[config.mk]
export PLATFORM = ihp-sg13g2
export DESIGN_NAME = ascon_core
export DESIGN_NICKNAME = d
export VERILOG_FILES = /design/src/rtl/ascon_pkg.sv /design/src/rtl/ascon_round.sv /design/src/rtl/ascon_core.sv
export SDC_FILE = /design/constraint.sdc
export NUM_CORES = 2
export LEC_CHECK = 0
export BUFFER_PORTS_ARGS = -buffer_cell sg13g2_buf_1
export CORE_UTILIZATION = 30
export CTS_BUF_LIST = sg13g2_buf_4 sg13g2_buf_8 sg13g2_buf_16
export CTS_CLUSTER_DIAMETER = 150
export DETAILED_ROUTE_END_ITERATION = 10
export PLACE_DENSITY = 0.5
export SLEW_MARGIN = 20
export SYNTH_ARGS = -nofsm -noshare
export SYNTH_HDL_FRONTEND = slang
export SYNTH_SLANG_ARGS = --single-unit
export TNS_END_PERCENT = 5
[constraint.sdc]
create_clock -name clk -period 2.7 [get_ports clk]
set_input_delay 0.405 -clock clk [delete_from_list [all_inputs] [get_ports clk]]
set_output_delay 0.405 -clock clk [all_outputs]
set_load 0.1 [all_outputs]
[src/rtl/ascon_pkg.sv]
// Shared definitions for the Ascon-128a permutation engine: operation codes,
// FSM states, the initialization vector and the linear-layer rotations.
package ascon_pkg;

  typedef enum logic [2:0] {
    MODE_NONE        = 3'b000,
    MODE_INIT        = 3'b001,
    MODE_PERM_A      = 3'b010,
    MODE_PERM_B      = 3'b011,
    MODE_FINALIZE    = 3'b100,
    MODE_ABSORB      = 3'b101,
    MODE_ABSORB_LAST = 3'b110,
    MODE_DOMAIN_SEP  = 3'b111
  } mode_t;

  typedef enum logic [1:0] {
    ST_IDLE  = 2'd0,
    ST_RUN   = 2'd1,
    ST_FINAL = 2'd2
  } state_t;

  localparam logic [63:0] IV       = 64'h80800c0800000000;
  localparam logic [3:0]  ROUNDS_A = 4'd12;
  localparam logic [3:0]  ROUNDS_B = 4'd8;

  localparam int ROT0_A = 19, ROT0_B = 28;
  localparam int ROT1_A = 61, ROT1_B = 39;
  localparam int ROT2_A = 1,  ROT2_B = 6;
  localparam int ROT3_A = 10, ROT3_B = 17;
  localparam int ROT4_A = 7,  ROT4_B = 41;

  // Rotate a 64-bit word right by a fixed amount.
  function automatic logic [63:0] rotr(input logic [63:0] x, input int amt);
    return (x >> amt) | (x << (64 - amt));
  endfunction

  // Number of permutation rounds an operation runs.
  function automatic logic [3:0] mode_rounds(input mode_t m);
    case (m)
      MODE_INIT, MODE_PERM_A, MODE_FINALIZE: return ROUNDS_A;
      MODE_PERM_B, MODE_ABSORB:              return ROUNDS_B;
      default:                               return 4'd0;
    endcase
  endfunction

endpackage

[src/rtl/ascon_round.sv]
// One combinational Ascon round: constant addition, bitsliced S-box and
// linear diffusion layer. The round index selects the round constant.
module ascon_round
  import ascon_pkg::*;
(
  input  logic [63:0] x0_in,
  input  logic [63:0] x1_in,
  input  logic [63:0] x2_in,
  input  logic [63:0] x3_in,
  input  logic [63:0] x4_in,
  input  logic [3:0]  rnd,
  output logic [63:0] x0_out,
  output logic [63:0] x1_out,
  output logic [63:0] x2_out,
  output logic [63:0] x3_out,
  output logic [63:0] x4_out
);

  logic [63:0] a0, a1, a2, a3, a4;
  logic [63:0] t0, t1, t2, t3, t4;
  logic [63:0] b0, b1, b2, b3, b4;
  logic [63:0] c0, c1, c2, c3, c4;

  // Constant addition, S-box layer and linear layer as one flat network.
  always_comb begin
    a0 = x0_in ^ x4_in;
    a1 = x1_in;
    a2 = x2_in ^ {56'h0, 4'hf - rnd, rnd} ^ x1_in;
    a3 = x3_in;
    a4 = x4_in ^ x3_in;

    t0 = ~a0 & a1;
    t1 = ~a1 & a2;
    t2 = ~a2 & a3;
    t3 = ~a3 & a4;
    t4 = ~a4 & a0;

    b0 = a0 ^ t1;
    b1 = a1 ^ t2;
    b2 = a2 ^ t3;
    b3 = a3 ^ t4;
    b4 = a4 ^ t0;

    c0 = b0 ^ b4;
    c1 = b1 ^ b0;
    c2 = ~b2;
    c3 = b3 ^ b2;
    c4 = b4;

    x0_out = c0 ^ rotr(c0, ROT0_A) ^ rotr(c0, ROT0_B);
    x1_out = c1 ^ rotr(c1, ROT1_A) ^ rotr(c1, ROT1_B);
    x2_out = c2 ^ rotr(c2, ROT2_A) ^ rotr(c2, ROT2_B);
    x3_out = c3 ^ rotr(c3, ROT3_A) ^ rotr(c3, ROT3_B);
    x4_out = c4 ^ rotr(c4, ROT4_A) ^ rotr(c4, ROT4_B);
  end

endmodule

[src/rtl/ascon_core.sv]
// Iterative Ascon-128a permutation engine. One round per clock; key, nonce
// and data XORs happen at the start edge and in the FINAL cycle.
module ascon_core
  import ascon_pkg::*;
(
  input  logic         clk,
  input  logic         rst_n,
  input  logic [127:0] reg0_128b,
  input  logic [127:0] reg1_128b,
  input  logic [127:0] reg2_128b,
  input  logic [2:0]   operation_mode,
  input  logic         operation_ready,
  output logic [63:0]  S_0_reg,
  output logic [63:0]  S_1_reg,
  output logic [63:0]  S_2_reg,
  output logic [63:0]  S_3_reg,
  output logic [63:0]  S_4_reg,
  output logic         busy,
  output logic         done
);

  state_t      state, state_next;
  mode_t       mode_in, mode_q;
  logic        rdy_q, start, launch;
  logic [3:0]  rnd, n_rounds;
  logic [63:0] r0, r1, r2, r3, r4;
  logic [63:0] k_hi, k_lo, n_hi, n_lo, d_hi, d_lo;

  assign k_hi     = reg0_128b[127:64];
  assign k_lo     = reg0_128b[63:0];
  assign n_hi     = reg1_128b[127:64];
  assign n_lo     = reg1_128b[63:0];
  assign d_hi     = reg2_128b[127:64];
  assign d_lo     = reg2_128b[63:0];
  assign mode_in  = mode_t'(operation_mode);
  assign start    = operation_ready & ~rdy_q;
  assign launch   = (state == ST_IDLE) && start && (mode_in != MODE_NONE);
  assign n_rounds = mode_rounds(mode_in);

  ascon_round u_round (
    .x0_in  (S_0_reg),
    .x1_in  (S_1_reg),
    .x2_in  (S_2_reg),
    .x3_in  (S_3_reg),
    .x4_in  (S_4_reg),
    .rnd    (rnd),
    .x0_out (r0),
    .x1_out (r1),
    .x2_out (r2),
    .x3_out (r3),
    .x4_out (r4)
  );

  // FSM state register.
  always_ff @(posedge clk or negedge rst_n) begin
    if (!rst_n) state <= ST_IDLE;
    else        state <= state_next;
  end

  // Next state: zero-round modes skip RUN, the last round index is 11.
  always_comb begin
    state_next = state;
    case (state)
      ST_IDLE:  if (launch) state_next = (n_rounds != 4'd0) ? ST_RUN : ST_FINAL;
      ST_RUN:   if (rnd == 4'd11) state_next = ST_FINAL;
      ST_FINAL: state_next = ST_IDLE;
      default:  state_next = ST_IDLE;
    endcase
  end

  // Datapath: start-edge pre-op, one round per RUN cycle, post-op in FINAL.
  always_ff @(posedge clk or negedge rst_n) begin
    if (!rst_n) begin
      S_0_reg <= '0;
      S_1_reg <= '0;
      S_2_reg <= '0;
      S_3_reg <= '0;
      S_4_reg <= '0;
      busy    <= 1'b0;
      done    <= 1'b0;
      rdy_q   <= 1'b0;
      rnd     <= 4'd0;
      mode_q  <= MODE_NONE;
    end else begin
      rdy_q <= operation_ready;
      done  <= 1'b0;
      case (state)
        ST_IDLE: begin
          if (launch) begin
            mode_q <= mode_in;
            busy   <= 1'b1;
            rnd    <= 4'd12 - n_rounds;
            case (mode_in)
              MODE_INIT: begin
                S_0_reg <= IV;
                S_1_reg <= k_hi;
                S_2_reg <= k_lo;
                S_3_reg <= n_hi;
                S_4_reg <= n_lo;
              end
              MODE_FINALIZE: begin
                S_2_reg <= S_2_reg ^ k_hi;
                S_3_reg <= S_3_reg ^ k_lo;
              end
              MODE_ABSORB, MODE_ABSORB_LAST: begin
                S_0_reg <= S_0_reg ^ d_hi;
                S_1_reg <= S_1_reg ^ d_lo;
              end
              default: ;
            endcase
          end
        end
        ST_RUN: begin
          S_0_reg <= r0;
          S_1_reg <= r1;
          S_2_reg <= r2;
          S_3_reg <= r3;
          S_4_reg <= r4;
          rnd     <= rnd + 4'd1;
        end
        ST_FINAL: begin
          busy <= 1'b0;
          done <= 1'b1;
          case (mode_q)
            MODE_INIT, MODE_FINALIZE: begin
              S_3_reg <= S_3_reg ^ k_hi;
              S_4_reg <= S_4_reg ^ k_lo;
            end
            MODE_DOMAIN_SEP: S_4_reg <= S_4_reg ^ 64'h1;
            default: ;
          endcase
        end
        default: ;
      endcase
    end
  end

endmodule

[ihp-sg13g2_excerpts/config.mk]
# From ihp-sg13g2/config.mk (excerpt)
# The design's config.mk overrides what is set with ?=.
export DONT_USE_CELLS += \
sg13g2_lgcp_1 \
sg13g2_sighold \
sg13g2_slgcp_1 \
sg13g2_dfrbp_2
export IO_PLACER_V ?= Metal2
export IO_PLACER_H ?= Metal3
export CORE_MARGIN ?= 17.5
export PLACE_DENSITY ?= 0.65
export MIN_ROUTING_LAYER    ?= Metal2
export MAX_ROUTING_LAYER    ?= Metal5
[ihp-sg13g2_excerpts/tech.lef]
# From ihp-sg13g2/lef/sg13g2_tech.lef (excerpt)
LAYER Metal1
  TYPE ROUTING ;
  DIRECTION HORIZONTAL ;
  PITCH 0.42 ;
  WIDTH 0.16 ;
END Metal1
LAYER Metal2
  TYPE ROUTING ;
  DIRECTION VERTICAL ;
  PITCH 0.48 ;
  WIDTH 0.20 ;
END Metal2
LAYER Metal3
  TYPE ROUTING ;
  DIRECTION HORIZONTAL ;
  PITCH 0.42 ;
  WIDTH 0.20 ;
END Metal3
LAYER Metal4
  TYPE ROUTING ;
  DIRECTION VERTICAL ;
  PITCH 0.48 ;
  WIDTH 0.20 ;
END Metal4
LAYER Metal5
  TYPE ROUTING ;
  DIRECTION HORIZONTAL ;
  PITCH 0.42 ;
  WIDTH 0.20 ;
END Metal5
# From ihp-sg13g2/lef/sg13g2_stdcell.lef (excerpt)
SITE CoreSite
  CLASS CORE ;
  SIZE 0.48 BY 3.78 ;
END CoreSite
[ihp-sg13g2_excerpts/setRC.tcl]
# From ihp-sg13g2/setRC.tcl (excerpt)
# kohm/um and pF/um, for estimates until the routed wires are extracted.
set_layer_rc -layer Metal2 -resistance 2.53519E-03 -capacitance 1.69121E-04
set_layer_rc -layer Metal3 -resistance 1.54329E-03 -capacitance 1.82832E-04
set_layer_rc -layer Metal4 -resistance 6.31424E-04 -capacitance 1.66454E-04
set_layer_rc -layer Metal5 -resistance 6.84051E-04 -capacitance 8.57431E-05
set_wire_rc -signal -resistance 2.07259E-03 -capacitance 1.73072E-04
set_wire_rc -clock -resistance 2.48603E-03 -capacitance 1.44812E-04
[ihp-sg13g2_excerpts/cells.lib]
/* Parts of the Liberty data used for synthesis and timing (excerpt, values as in the source).
   Cells: for some kinds of gate, the type with the most instances after synthesis. It also covers
   part of the worst setup path after layout. Delay tables are given for some arcs of that path, cut
   to the rows and columns near its slews and loads. Of an arc's conditions, only those that set its
   delay on the path are kept. Further tables are examples, with their first few index points only.
   Everything else is left out. */
/* ihp-sg13g2/lib/sg13g2_stdcell_typ_1p20V_25C.lib */
library (sg13g2_stdcell_typ_1p20V_25C) {
  delay_model : table_lookup;
  capacitive_load_unit (1,pf);
  leakage_power_unit : "1pW";
  time_unit : "1ns";
  voltage_unit : "1V";
  nom_temperature : 25;
  nom_voltage : 1.2;
  operating_conditions (sg13g2_stdcell_typ_1p20V_25C) {
    process : 1;
    temperature : 25;
    voltage : 1.2;
  }
  lu_table_template (TIMING_DELAY_7x7ds1) {
    variable_1 : input_net_transition;
    variable_2 : total_output_net_capacitance;
  }
  power_lut_template (passive_POWER_7x1ds1) {
    variable_1 : input_transition_time;
  }
  cell (sg13g2_a221oi_1) {
    area : 14.5152;
    pin (Y) {
      direction : "output";
      function : "!((A1*A2)+(B1*B2)+C1)";
      timing () {
        related_pin : "B2";
        timing_sense : negative_unate;
        timing_type : combinational;
        when : "(A1 * !A2 * B1 * !C1)";
        cell_fall (TIMING_DELAY_7x7ds1) {
          index_1 ("0.174, 0.3294");
          index_2 ("0.001, 0.0234");
          values ( \
            "0.100425, 0.214726", \
            "0.129374, 0.268733" \
          );
        }
      }
    }
    pin (A1) {
      direction : "input";
      capacitance : 0.00296655;
      rise_capacitance : 0.00294125;
      fall_capacitance : 0.00299185;
    }
    pin (A2) {
      direction : "input";
      capacitance : 0.00300247;
      rise_capacitance : 0.00305076;
      fall_capacitance : 0.00295419;
    }
    pin (B1) {
      direction : "input";
      capacitance : 0.00292453;
      rise_capacitance : 0.00291621;
      fall_capacitance : 0.00293285;
    }
    pin (B2) {
      direction : "input";
      capacitance : 0.00302059;
      rise_capacitance : 0.00308525;
      fall_capacitance : 0.00295594;
    }
    pin (C1) {
      direction : "input";
      capacitance : 0.0028559;
      rise_capacitance : 0.00293337;
      fall_capacitance : 0.00277843;
    }
  }
  cell (sg13g2_buf_1) {
    area : 7.2576;
    cell_leakage_power : 110.317;
    pin (X) {
      direction : "output";
      function : "A";
    }
    pin (A) {
      direction : "input";
      capacitance : 0.00226339;
      rise_capacitance : 0.00229273;
      fall_capacitance : 0.00223405;
    }
  }
  cell (sg13g2_buf_2) {
    area : 9.072;
    pin (X) {
      direction : "output";
      function : "A";
      timing () {
        related_pin : "A";
        timing_sense : positive_unate;
        timing_type : combinational;
        cell_rise (TIMING_DELAY_7x7ds1) {
          index_1 ("0.174, 0.3294, 0.6408");
          index_2 ("0.001, 0.0468, 0.078, 0.1296");
          values ( \
            "0.117733, 0.190429, 0.234213, 0.306203", \
            "0.152792, 0.229717, 0.272788, 0.344359", \
            "0.200937, 0.287749, 0.330368, 0.401223" \
          );
        }
      }
    }
    pin (A) {
      direction : "input";
      capacitance : 0.00261926;
      rise_capacitance : 0.002663;
      fall_capacitance : 0.00257552;
    }
  }
  cell (sg13g2_dfrbpq_1) {
    area : 48.9888;
    cell_leakage_power : 510.516;
    pin (Q) {
      direction : "output";
      function : "IQ";
      timing () {
        related_pin : "CLK";
        timing_sense : non_unate;
        timing_type : rising_edge;
        cell_rise (TIMING_DELAY_7x7ds1) {
          index_1 ("0.0186, 0.0966");
          index_2 ("0.039, 0.0648");
          values ( \
            "0.264872, 0.336742", \
            "0.303134, 0.374646" \
          );
        }
      }
    }
    pin (CLK) {
      direction : "input";
      capacitance : 0.00276968;
      rise_capacitance : 0.00296935;
      fall_capacitance : 0.00253673;
      internal_power () {
        rise_power (passive_POWER_7x1ds1) {
          index_1 ("0.0186, 0.0966");
          values ( \
            "0.0110468, 0.0106605" \
          );
        }
      }
    }
    pin (D) {
      direction : "input";
      capacitance : 0.00141962;
      rise_capacitance : 0.00140953;
      fall_capacitance : 0.00142972;
    }
    pin (RESET_B) {
      direction : "input";
      capacitance : 0.00508666;
      rise_capacitance : 0.00509659;
      fall_capacitance : 0.00507838;
    }
    ff (IQ,IQN) {
      clear : "RESET_B'";
      clocked_on : "CLK";
      next_state : "D";
    }
  }
  cell (sg13g2_nand2_1) {
    area : 7.2576;
    cell_leakage_power : 81.2456;
    pin (Y) {
      direction : "output";
      function : "!(A*B)";
    }
    pin (A) {
      direction : "input";
      capacitance : 0.00288593;
      rise_capacitance : 0.00292764;
      fall_capacitance : 0.00284422;
    }
    pin (B) {
      direction : "input";
      capacitance : 0.00297812;
      rise_capacitance : 0.00309603;
      fall_capacitance : 0.0028602;
    }
  }
  cell (sg13g2_nor2b_1) {
    area : 9.072;
    pin (Y) {
      direction : "output";
      function : "!(A+!B_N)";
      timing () {
        related_pin : "B_N";
        timing_sense : positive_unate;
        timing_type : combinational;
        cell_rise (TIMING_DELAY_7x7ds1) {
          index_1 ("0.0966, 0.174, 0.3294");
          index_2 ("0.039, 0.0648, 0.108");
          values ( \
            "0.327056, 0.475574, 0.724119", \
            "0.348764, 0.49739, 0.746092", \
            "0.380441, 0.529099, 0.777586" \
          );
        }
      }
    }
    pin (A) {
      direction : "input";
      capacitance : 0.00292348;
      rise_capacitance : 0.00299738;
      fall_capacitance : 0.00284958;
    }
    pin (B_N) {
      direction : "input";
      capacitance : 0.00226593;
      rise_capacitance : 0.00229613;
      fall_capacitance : 0.00223574;
    }
  }
  cell (sg13g2_o21ai_1) {
    area : 9.072;
    cell_leakage_power : 126.64;
    pin (Y) {
      direction : "output";
      function : "!((A1+A2)*B1)";
      timing () {
        related_pin : "A2";
        timing_sense : negative_unate;
        timing_type : combinational;
        cell_rise (TIMING_DELAY_7x7ds1) {
          index_1 ("0.0186, 0.0966, 0.174");
          index_2 ("0.001, 0.0234");
          values ( \
            "0.0584838, 0.216364", \
            "0.0878974, 0.251992", \
            "0.108542, 0.286795" \
          );
        }
      }
    }
    pin (A1) {
      direction : "input";
      capacitance : 0.00337155;
      rise_capacitance : 0.00346418;
      fall_capacitance : 0.00327892;
    }
    pin (A2) {
      direction : "input";
      capacitance : 0.0033406;
      rise_capacitance : 0.00352754;
      fall_capacitance : 0.00315366;
    }
    pin (B1) {
      direction : "input";
      capacitance : 0.00320963;
      rise_capacitance : 0.00329962;
      fall_capacitance : 0.00311964;
    }
  }
  cell (sg13g2_xnor2_1) {
    area : 14.5152;
    cell_leakage_power : 194.767;
    pin (Y) {
      direction : "output";
      function : "!(A^B)";
    }
    pin (A) {
      direction : "input";
      capacitance : 0.00562179;
      rise_capacitance : 0.00565498;
      fall_capacitance : 0.0055886;
    }
    pin (B) {
      direction : "input";
      capacitance : 0.00508831;
      rise_capacitance : 0.00510961;
      fall_capacitance : 0.00506701;
    }
  }
}
# Yosys cells after proc, flatten, opt, wreduce, memory -nomap -nowiden
# Cells that the tools add are included.
[classes]
n_addsub = 3
n_eq_ne = 20
muxes = 27
bitwise_logic = 52
n_reduce_logical = 21
[op_table]
columns = ["cell", "n"]
rows = [
  ["XOR 64 bit", 27],
  ["case mux 64 bit (2 select lines)", 8],
  ["2-to-1 mux 64 bit", 7],
  ["inverter 64 bit", 6],
  ["case mux 64 bit (3 select lines)", 2],
  ["bitwise AND 64 bit", 5],
  ["OR 23 x 64 -> 64 bit", 1],
  ["OR 25 x 64 -> 64 bit", 1],
  ["OR 3 x 64 -> 64 bit", 1],
  ["OR 36 x 64 -> 64 bit", 1],
  ["OR 45 x 64 -> 64 bit", 1],
  ["OR 47 x 64 -> 64 bit", 1],
  ["OR 54 x 64 -> 64 bit", 1],
  ["OR 57 x 64 -> 64 bit", 1],
  ["OR 58 x 64 -> 64 bit", 1],
  ["OR 63 x 64 -> 64 bit", 1],
  ["XOR 64 x 8 -> 64 bit", 1],
  ["case mux 4 bit (2 select lines)", 2],
  ["== test 3 bit, second input constant", 5],
  ["inequality test 2 bit, second input constant", 4],
  ["AND reduction 2 bit", 4],
  ["AND reduction 4 bit", 2],
  ["subtractor 4 bit, first input constant", 2],
  ["== test 3 x 1 -> 1 bit, second input constant", 2],
  ["24 further kinds", 36],
]
[totals]
reg_bits = 332
input_bits = 390
out_inout_bits = 322
word_cells = 135

# Longest topological paths before layout
[depth]
ltp_word = 11
depth_mapped = 12

# By module
# From an unflattened synthesis, not the netlist that was laid out.
[unflattened]
hier_cells = 5125
area_unflattened_um2 = 71234.7
[modules_own_cells]
columns = ["module", "instances", "cells_each", "area_each_um2"]
rows = [
  ["ascon_core", 1, 3011, 46464.5],
  ["ascon_round", 1, 2114, 24770.2],
]

# Least setup slack after synthesis
# No wires, ideal clock.
[synth_timing]
path_kind = "register to register"
start = "reg S_2_reg[6]"
end = "reg S_3_reg[6]"
setup_time_ns = 0.120
arrival_time_ns = 1.518
required_ns = 2.580
setup_slack_ns = 1.062
path_stages_with_launch = 8
period_less_slack_ns = 1.638
path_cell_list = "dfrbpq_1 xnor2_1 xnor2_1 xnor2_1 xor2_1 xnor2_1 a22oi_1 nand2_2"
[synth_between]
elab_chain_len = 7
[synth_lines]
columns = ["element", "line_no", "text"]
rows = [
  ["start, declared", "ascon_core.sv:15", "output logic [63:0] S_2_reg,"],
  ["start signal, assigned", "ascon_core.sv:97", "S_2_reg <= k_lo;"],
  ["start signal, assigned", "ascon_core.sv:102", "S_2_reg <= S_2_reg ^ k_hi;"],
  ["start signal, assigned", "ascon_core.sv:116", "S_2_reg <= r2;"],
  ["XOR 64 x 8 -> 64 bit", "ascon_round.sv:28", "a2 = x2_in ^ {56'h0, 4'hf - rnd, rnd} ^ x1_in;"],
  ["XOR 64 bit", "ascon_round.sv:28", ""],
  ["XOR 64 bit", "ascon_round.sv:40", "b2 = a2 ^ t3;"],
  ["XOR 64 bit", "ascon_round.sv:47", "c3 = b3 ^ b2;"],
  ["XOR 64 bit (2 in series)", "ascon_round.sv:53", "x3_out = c3 ^ rotr(c3, ROT3_A) ^ rotr(c3, ROT3_B);"],
  ["case mux 64 bit (3 select lines)", "ascon_core.sv:87", "case (state)"],
  ["end signal, assigned", "ascon_core.sv:98", "S_3_reg <= n_hi;"],
  ["end signal, assigned", "ascon_core.sv:103", "S_3_reg <= S_3_reg ^ k_lo;"],
  ["end signal, assigned", "ascon_core.sv:117", "S_3_reg <= r3;"],
  ["end, declared", "ascon_core.sv:16", "output logic [63:0] S_3_reg,"],
]
# No other way between the ends.
# A chain may end at the register's enable or synchronous reset.

# Final worst setup path
[layout_timing]
start = "reg state[0]"
end = "reg S_4_reg[29]"
[layout_between]
elab_chain_len = 5
[layout_lines]
columns = ["element", "line_no", "text"]
rows = [
  ["start, declared", "ascon_core.sv:22", "state_t state, state_next;"],
  ["start signal, assigned", "ascon_core.sv:57", "else state <= state_next;"],
  ["zero test 2 bit", "ascon_core.sv:37, ascon_core.sv:87", ""],
  ["logical AND 1 bit (2 in series)", "ascon_core.sv:37", "assign launch = (state == ST_IDLE) && start && (mode_in != MODE_NONE);"],
  ["inequality test 2 bit (no line)", "--", ""],
  ["AND reduction 5 bit (no line)", "--", ""],
  ["end signal, assigned", "ascon_core.sv:99", "S_4_reg <= n_lo;"],
  ["end signal, assigned", "ascon_core.sv:118", "S_4_reg <= r4;"],
  ["end signal, assigned", "ascon_core.sv:127", "S_4_reg <= S_4_reg ^ k_lo;"],
  ["end, declared", "ascon_core.sv:17", "output logic [63:0] S_4_reg,"],
]
# Several ways; a longest one is shown, not always the timed one.

# Use of the excerpt's cells after synthesis
[synth_cell_usage]
columns = ["cell", "n", "total_area_um2"]
rows = [
  ["xnor2_1", 1039, 15081.3],
  ["o21ai_1", 702, 6368.5],
  ["nand2_1", 456, 3309.5],
  ["buf_1", 351, 2547.4],
  ["dfrbpq_1", 332, 16264.3],
  ["nor2b_1", 185, 1678.3],
  ["buf_2", 178, 1614.8],
  ["a221oi_1", 136, 1974.1],
  ["other types (23)", 1305, 14807.5],
  ["all cells", 4684, 63645.7],
]

# Worst setup path after layout, arc by arc
# Extracted parasitics: loads include the wires, and delays are computed at the effective capacitance, not at the whole load.
[layout_launch]
path_kind = "register to register"
launch_clk_at_ns = 0.3080
[layout_path_arcs]
columns = ["cell", "pins", "edges", "wire_delay_in_ns", "input_transition_ns", "load_cap_pF", "arc_delay_ns"]
rows = [
  ["dfrbpq_1", "CLK -> Q", "rise -> rise", 0.0000, 0.0248, 0.0414, 0.2740],
  ["nor2b_1", "B_N -> Y", "rise -> rise", 0.0009, 0.1728, 0.0721, 0.5369],
  ["buf_2", "A -> X", "rise -> rise", 0.0034, 0.5968, 0.0484, 0.2812],
  ["buf_1", "A -> X", "rise -> rise", 0.0012, 0.1126, 0.0702, 0.2818],
  ["buf_1", "A -> X", "rise -> rise", 0.0034, 0.2895, 0.0395, 0.2390],
  ["buf_1", "A -> X", "rise -> rise", 0.0012, 0.1672, 0.0421, 0.2205],
  ["a221oi_1", "B2 -> Y", "rise -> fall", 0.0012, 0.1770, 0.0048, 0.1204],
  ["o21ai_1", "A2 -> Y", "fall -> rise", 0.0000, 0.1233, 0.0034, 0.1131],
]
[layout_capture]
arrival_time_ns = 2.3862
required_ns = 2.8694
setup_slack_ns = 0.4832

==> results.sh <==
export IMPL_status="finished clean"
export IMPL_fin_nets=5758
export IMPL_min_path_type="input port to register"
export IMPL_grt_pass1_wl_mm=361
export IMPL_htree_levels=3
export IMPL_period_share=0.821
export IMPL_area_delta_synth_final_pct=9.25
export IMPL_cp_end_kind="register"
export IMPL_dr_pass1_iters=5
export IMPL_cts_resized=0
export IMPL_drv_cap=0
export IMPL_fin_tns_setup_ps=0
export IMPL_clock_latency_ps=310
export IMPL_hp_start="operation_ready"
export IMPL_synth_top_cell_by_area="dfrbpq_1"
export IMPL_finalWirelength_mm=279
export IMPL_num_tap_cells=0
export IMPL_startpoint="state[0]$_DFFE_PN0P_"
export IMPL_syn_nets=5074
export IMPL_topRoutingLayerUsed="Metal5"
export IMPL_fp_dieH_um=496
export IMPL_fmax_ghz=0.451
export IMPL_grt_max_degree=9
export IMPL_metal2Wirelength_mm=124
export IMPL_drv_fanout=0
export IMPL_synth_common_cells="1039 x xnor2_1, 702 x o21ai_1, 456 x nand2_1"
export IMPL_worstPathArrival_ps=2390
export IMPL_skew_ps=14.4
export IMPL_via_per_inst=6.96
export IMPL_muxShareOfSynthArea=0.00114
export IMPL_route_metal4_wl_mm=19.8
export IMPL_dieArea_mm2=0.246
export IMPL_setup_viol=0
export IMPL_period_minus_slack_ps=2220
export IMPL_drtAntennaViolNets=0
export IMPL_grt_total_usage=0.141
export IMPL_grt_pass1_vias=35100
export IMPL_cts_buffers=51
export IMPL_metal3WireLength_mm=132
export IMPL_synth_comb_area_leader="XOR/XNOR gates"
export IMPL_critical_path_class="register to register"
export IMPL_ys_types=31
export IMPL_cts_hold_buf=0
export IMPL_synth_simple_area_share=0.150
export IMPL_yosysMostFrequentCell="xnor2_1"
export IMPL_core_mm2=0.211
export IMPL_rr_startpoint="state[0]$_DFFE_PN0P_"
export IMPL_synth_compound_area_frac=0.183
export IMPL_cts_root_buffer="buf_16"
export IMPL_start_util=0.302
export IMPL_die_w_um=496
export IMPL_netlist_area_mm2=0.0637
export IMPL_cts_sinks=332
export IMPL_synth_cells=4684
export IMPL_worstPathRequired_ps=2870
export IMPL_clk_pin_slew_ps=30
export IMPL_syn_area_per_cell_um2=13.6
export IMPL_gp_congestion=0.645
export IMPL_io_pins=712
export IMPL_dp_hpwl_mm=244
export IMPL_synthXorXnorAreaFrac=0.310
export IMPL_synth_top_cells_by_area="dfrbpq_1 26%, xnor2_1 24%, o21ai_1 10%, xor2_1 7.3%, nand2_1 5.2%"
export IMPL_critical_path_max_fanout=8
export IMPL_drive_above_1_share=0.0231
export IMPL_drcViolationCount=0
export IMPL_ys_flop_type="dfrbpq_1"
export IMPL_rsz0062_at_grt="no"
export IMPL_vias=37400
export IMPL_cts_tree="built"
export IMPL_synth_top_area_frac=0.256
export IMPL_hold_viol=0
export IMPL_drt_iter0_drc=3668
export IMPL_relSlewSlack=0.750
export IMPL_r2r_setup_slack_ps=480
export IMPL_synth_seq_cells=332
export IMPL_port_buffers=711
export IMPL_report_final_slew_viol_count=0
export IMPL_startpoint_type="register"
export IMPL_antenna_found_initial=6
export IMPL_rows=121
export IMPL_wire_per_inst_um=51.8
export IMPL_synth_seq_area_share=0.256
export IMPL_yosysWarnings=1
export IMPL_grt_overflow_total=0
export IMPL_postCtsSetupRepairBufs=0
export IMPL_tightest_slew_ps=626
export IMPL_cts_buffer_depth=3
## layout make-up
type,instances,area [um^2]
Clock inverter,2,14.5
Timing Repair Buffer,1236,9230
Multi-Input combinational cell,3675,41000
Clock buffer,57,2590
Antenna cell,1,5.44
Fill cell,14400,141000
Inverter,72,394
Sequential cell,332,16300
## worst paths after layout
path | end | depth (start not counted)
worst max-delay path | S_4_reg[29]$_DFFE_PN0P_ | 7
worst min-delay path | rdy_q$_DFF_PN0_ | 1
worst max register to register | S_4_reg[29]$_DFFE_PN0P_ | 7
worst min register to register | busy$_DFFE_PN0P_ | 2
max in group asynchronous | S_4_reg[45]$_DFFE_PN0P_ | 4
min in group asynchronous | done$_DFF_PN0_ | 1
## per-layer routing
| layer | vias to the layer above | global-route usage |
|---|---|---|
| Metal3 | 1852 | 0.241 |
| Metal4 | 113 | 0.0117 |
| Metal2 | 18300 | 0.311 |
| Metal5 | - | 0.00479 |
| Metal1 | 17100 | - |
## cells in the final DEF (no fill, tap or decap), types with 8 or more instances in the layout
master	instances
buf_16	57
nand2b_1	14
buf_8	8
buf_2	37
a21oi_1	141
nor2_1	155
xnor2_1	1039
buf_4	9
dfrbpq_1	332
buf_1	1182
nor3_1	190
nand3b_1	63
nor2b_1	185
a22oi_1	187
inv_1	71
xor2_1	320
and2_1	63
o21ai_1	702
nand2_1	456
a221oi_1	136
## cells by family after synthesis
group                     Yosys count
AOI/OAI and AO/OA                1168
muxes                               4
and+or+nand+nor                  1144
xor gates and xnor gates         1359
buffers and inverters             677
DFF                               332
## per-stage QoR
step                      area [um^2]  cells  utilization  hold slack, ps  setup WS [ps]
after CTS                       69500   5374        0.330             108            511
after global placement          66900   5315        0.318             291            510
after detailed placement        66900   5315        0.318             293            463
after floorplan                 63700   4684            -             346           1060
after global routing            69500   5375        0.330             115            301
final                           69500   5375        0.330             189            483
## critical path, cell delays in order, from the launching register on
cell and delay [ps]:
dfrbpq_1 270, nor2b_1 540, buf_2 280, buf_1 280, buf_1 240, buf_1 220, a221oi_1 120, o21ai_1 110
Power is left out: the tool's default activity adds up to more than one toggle a clock period on the data nets, which glitch-free logic cannot reach.
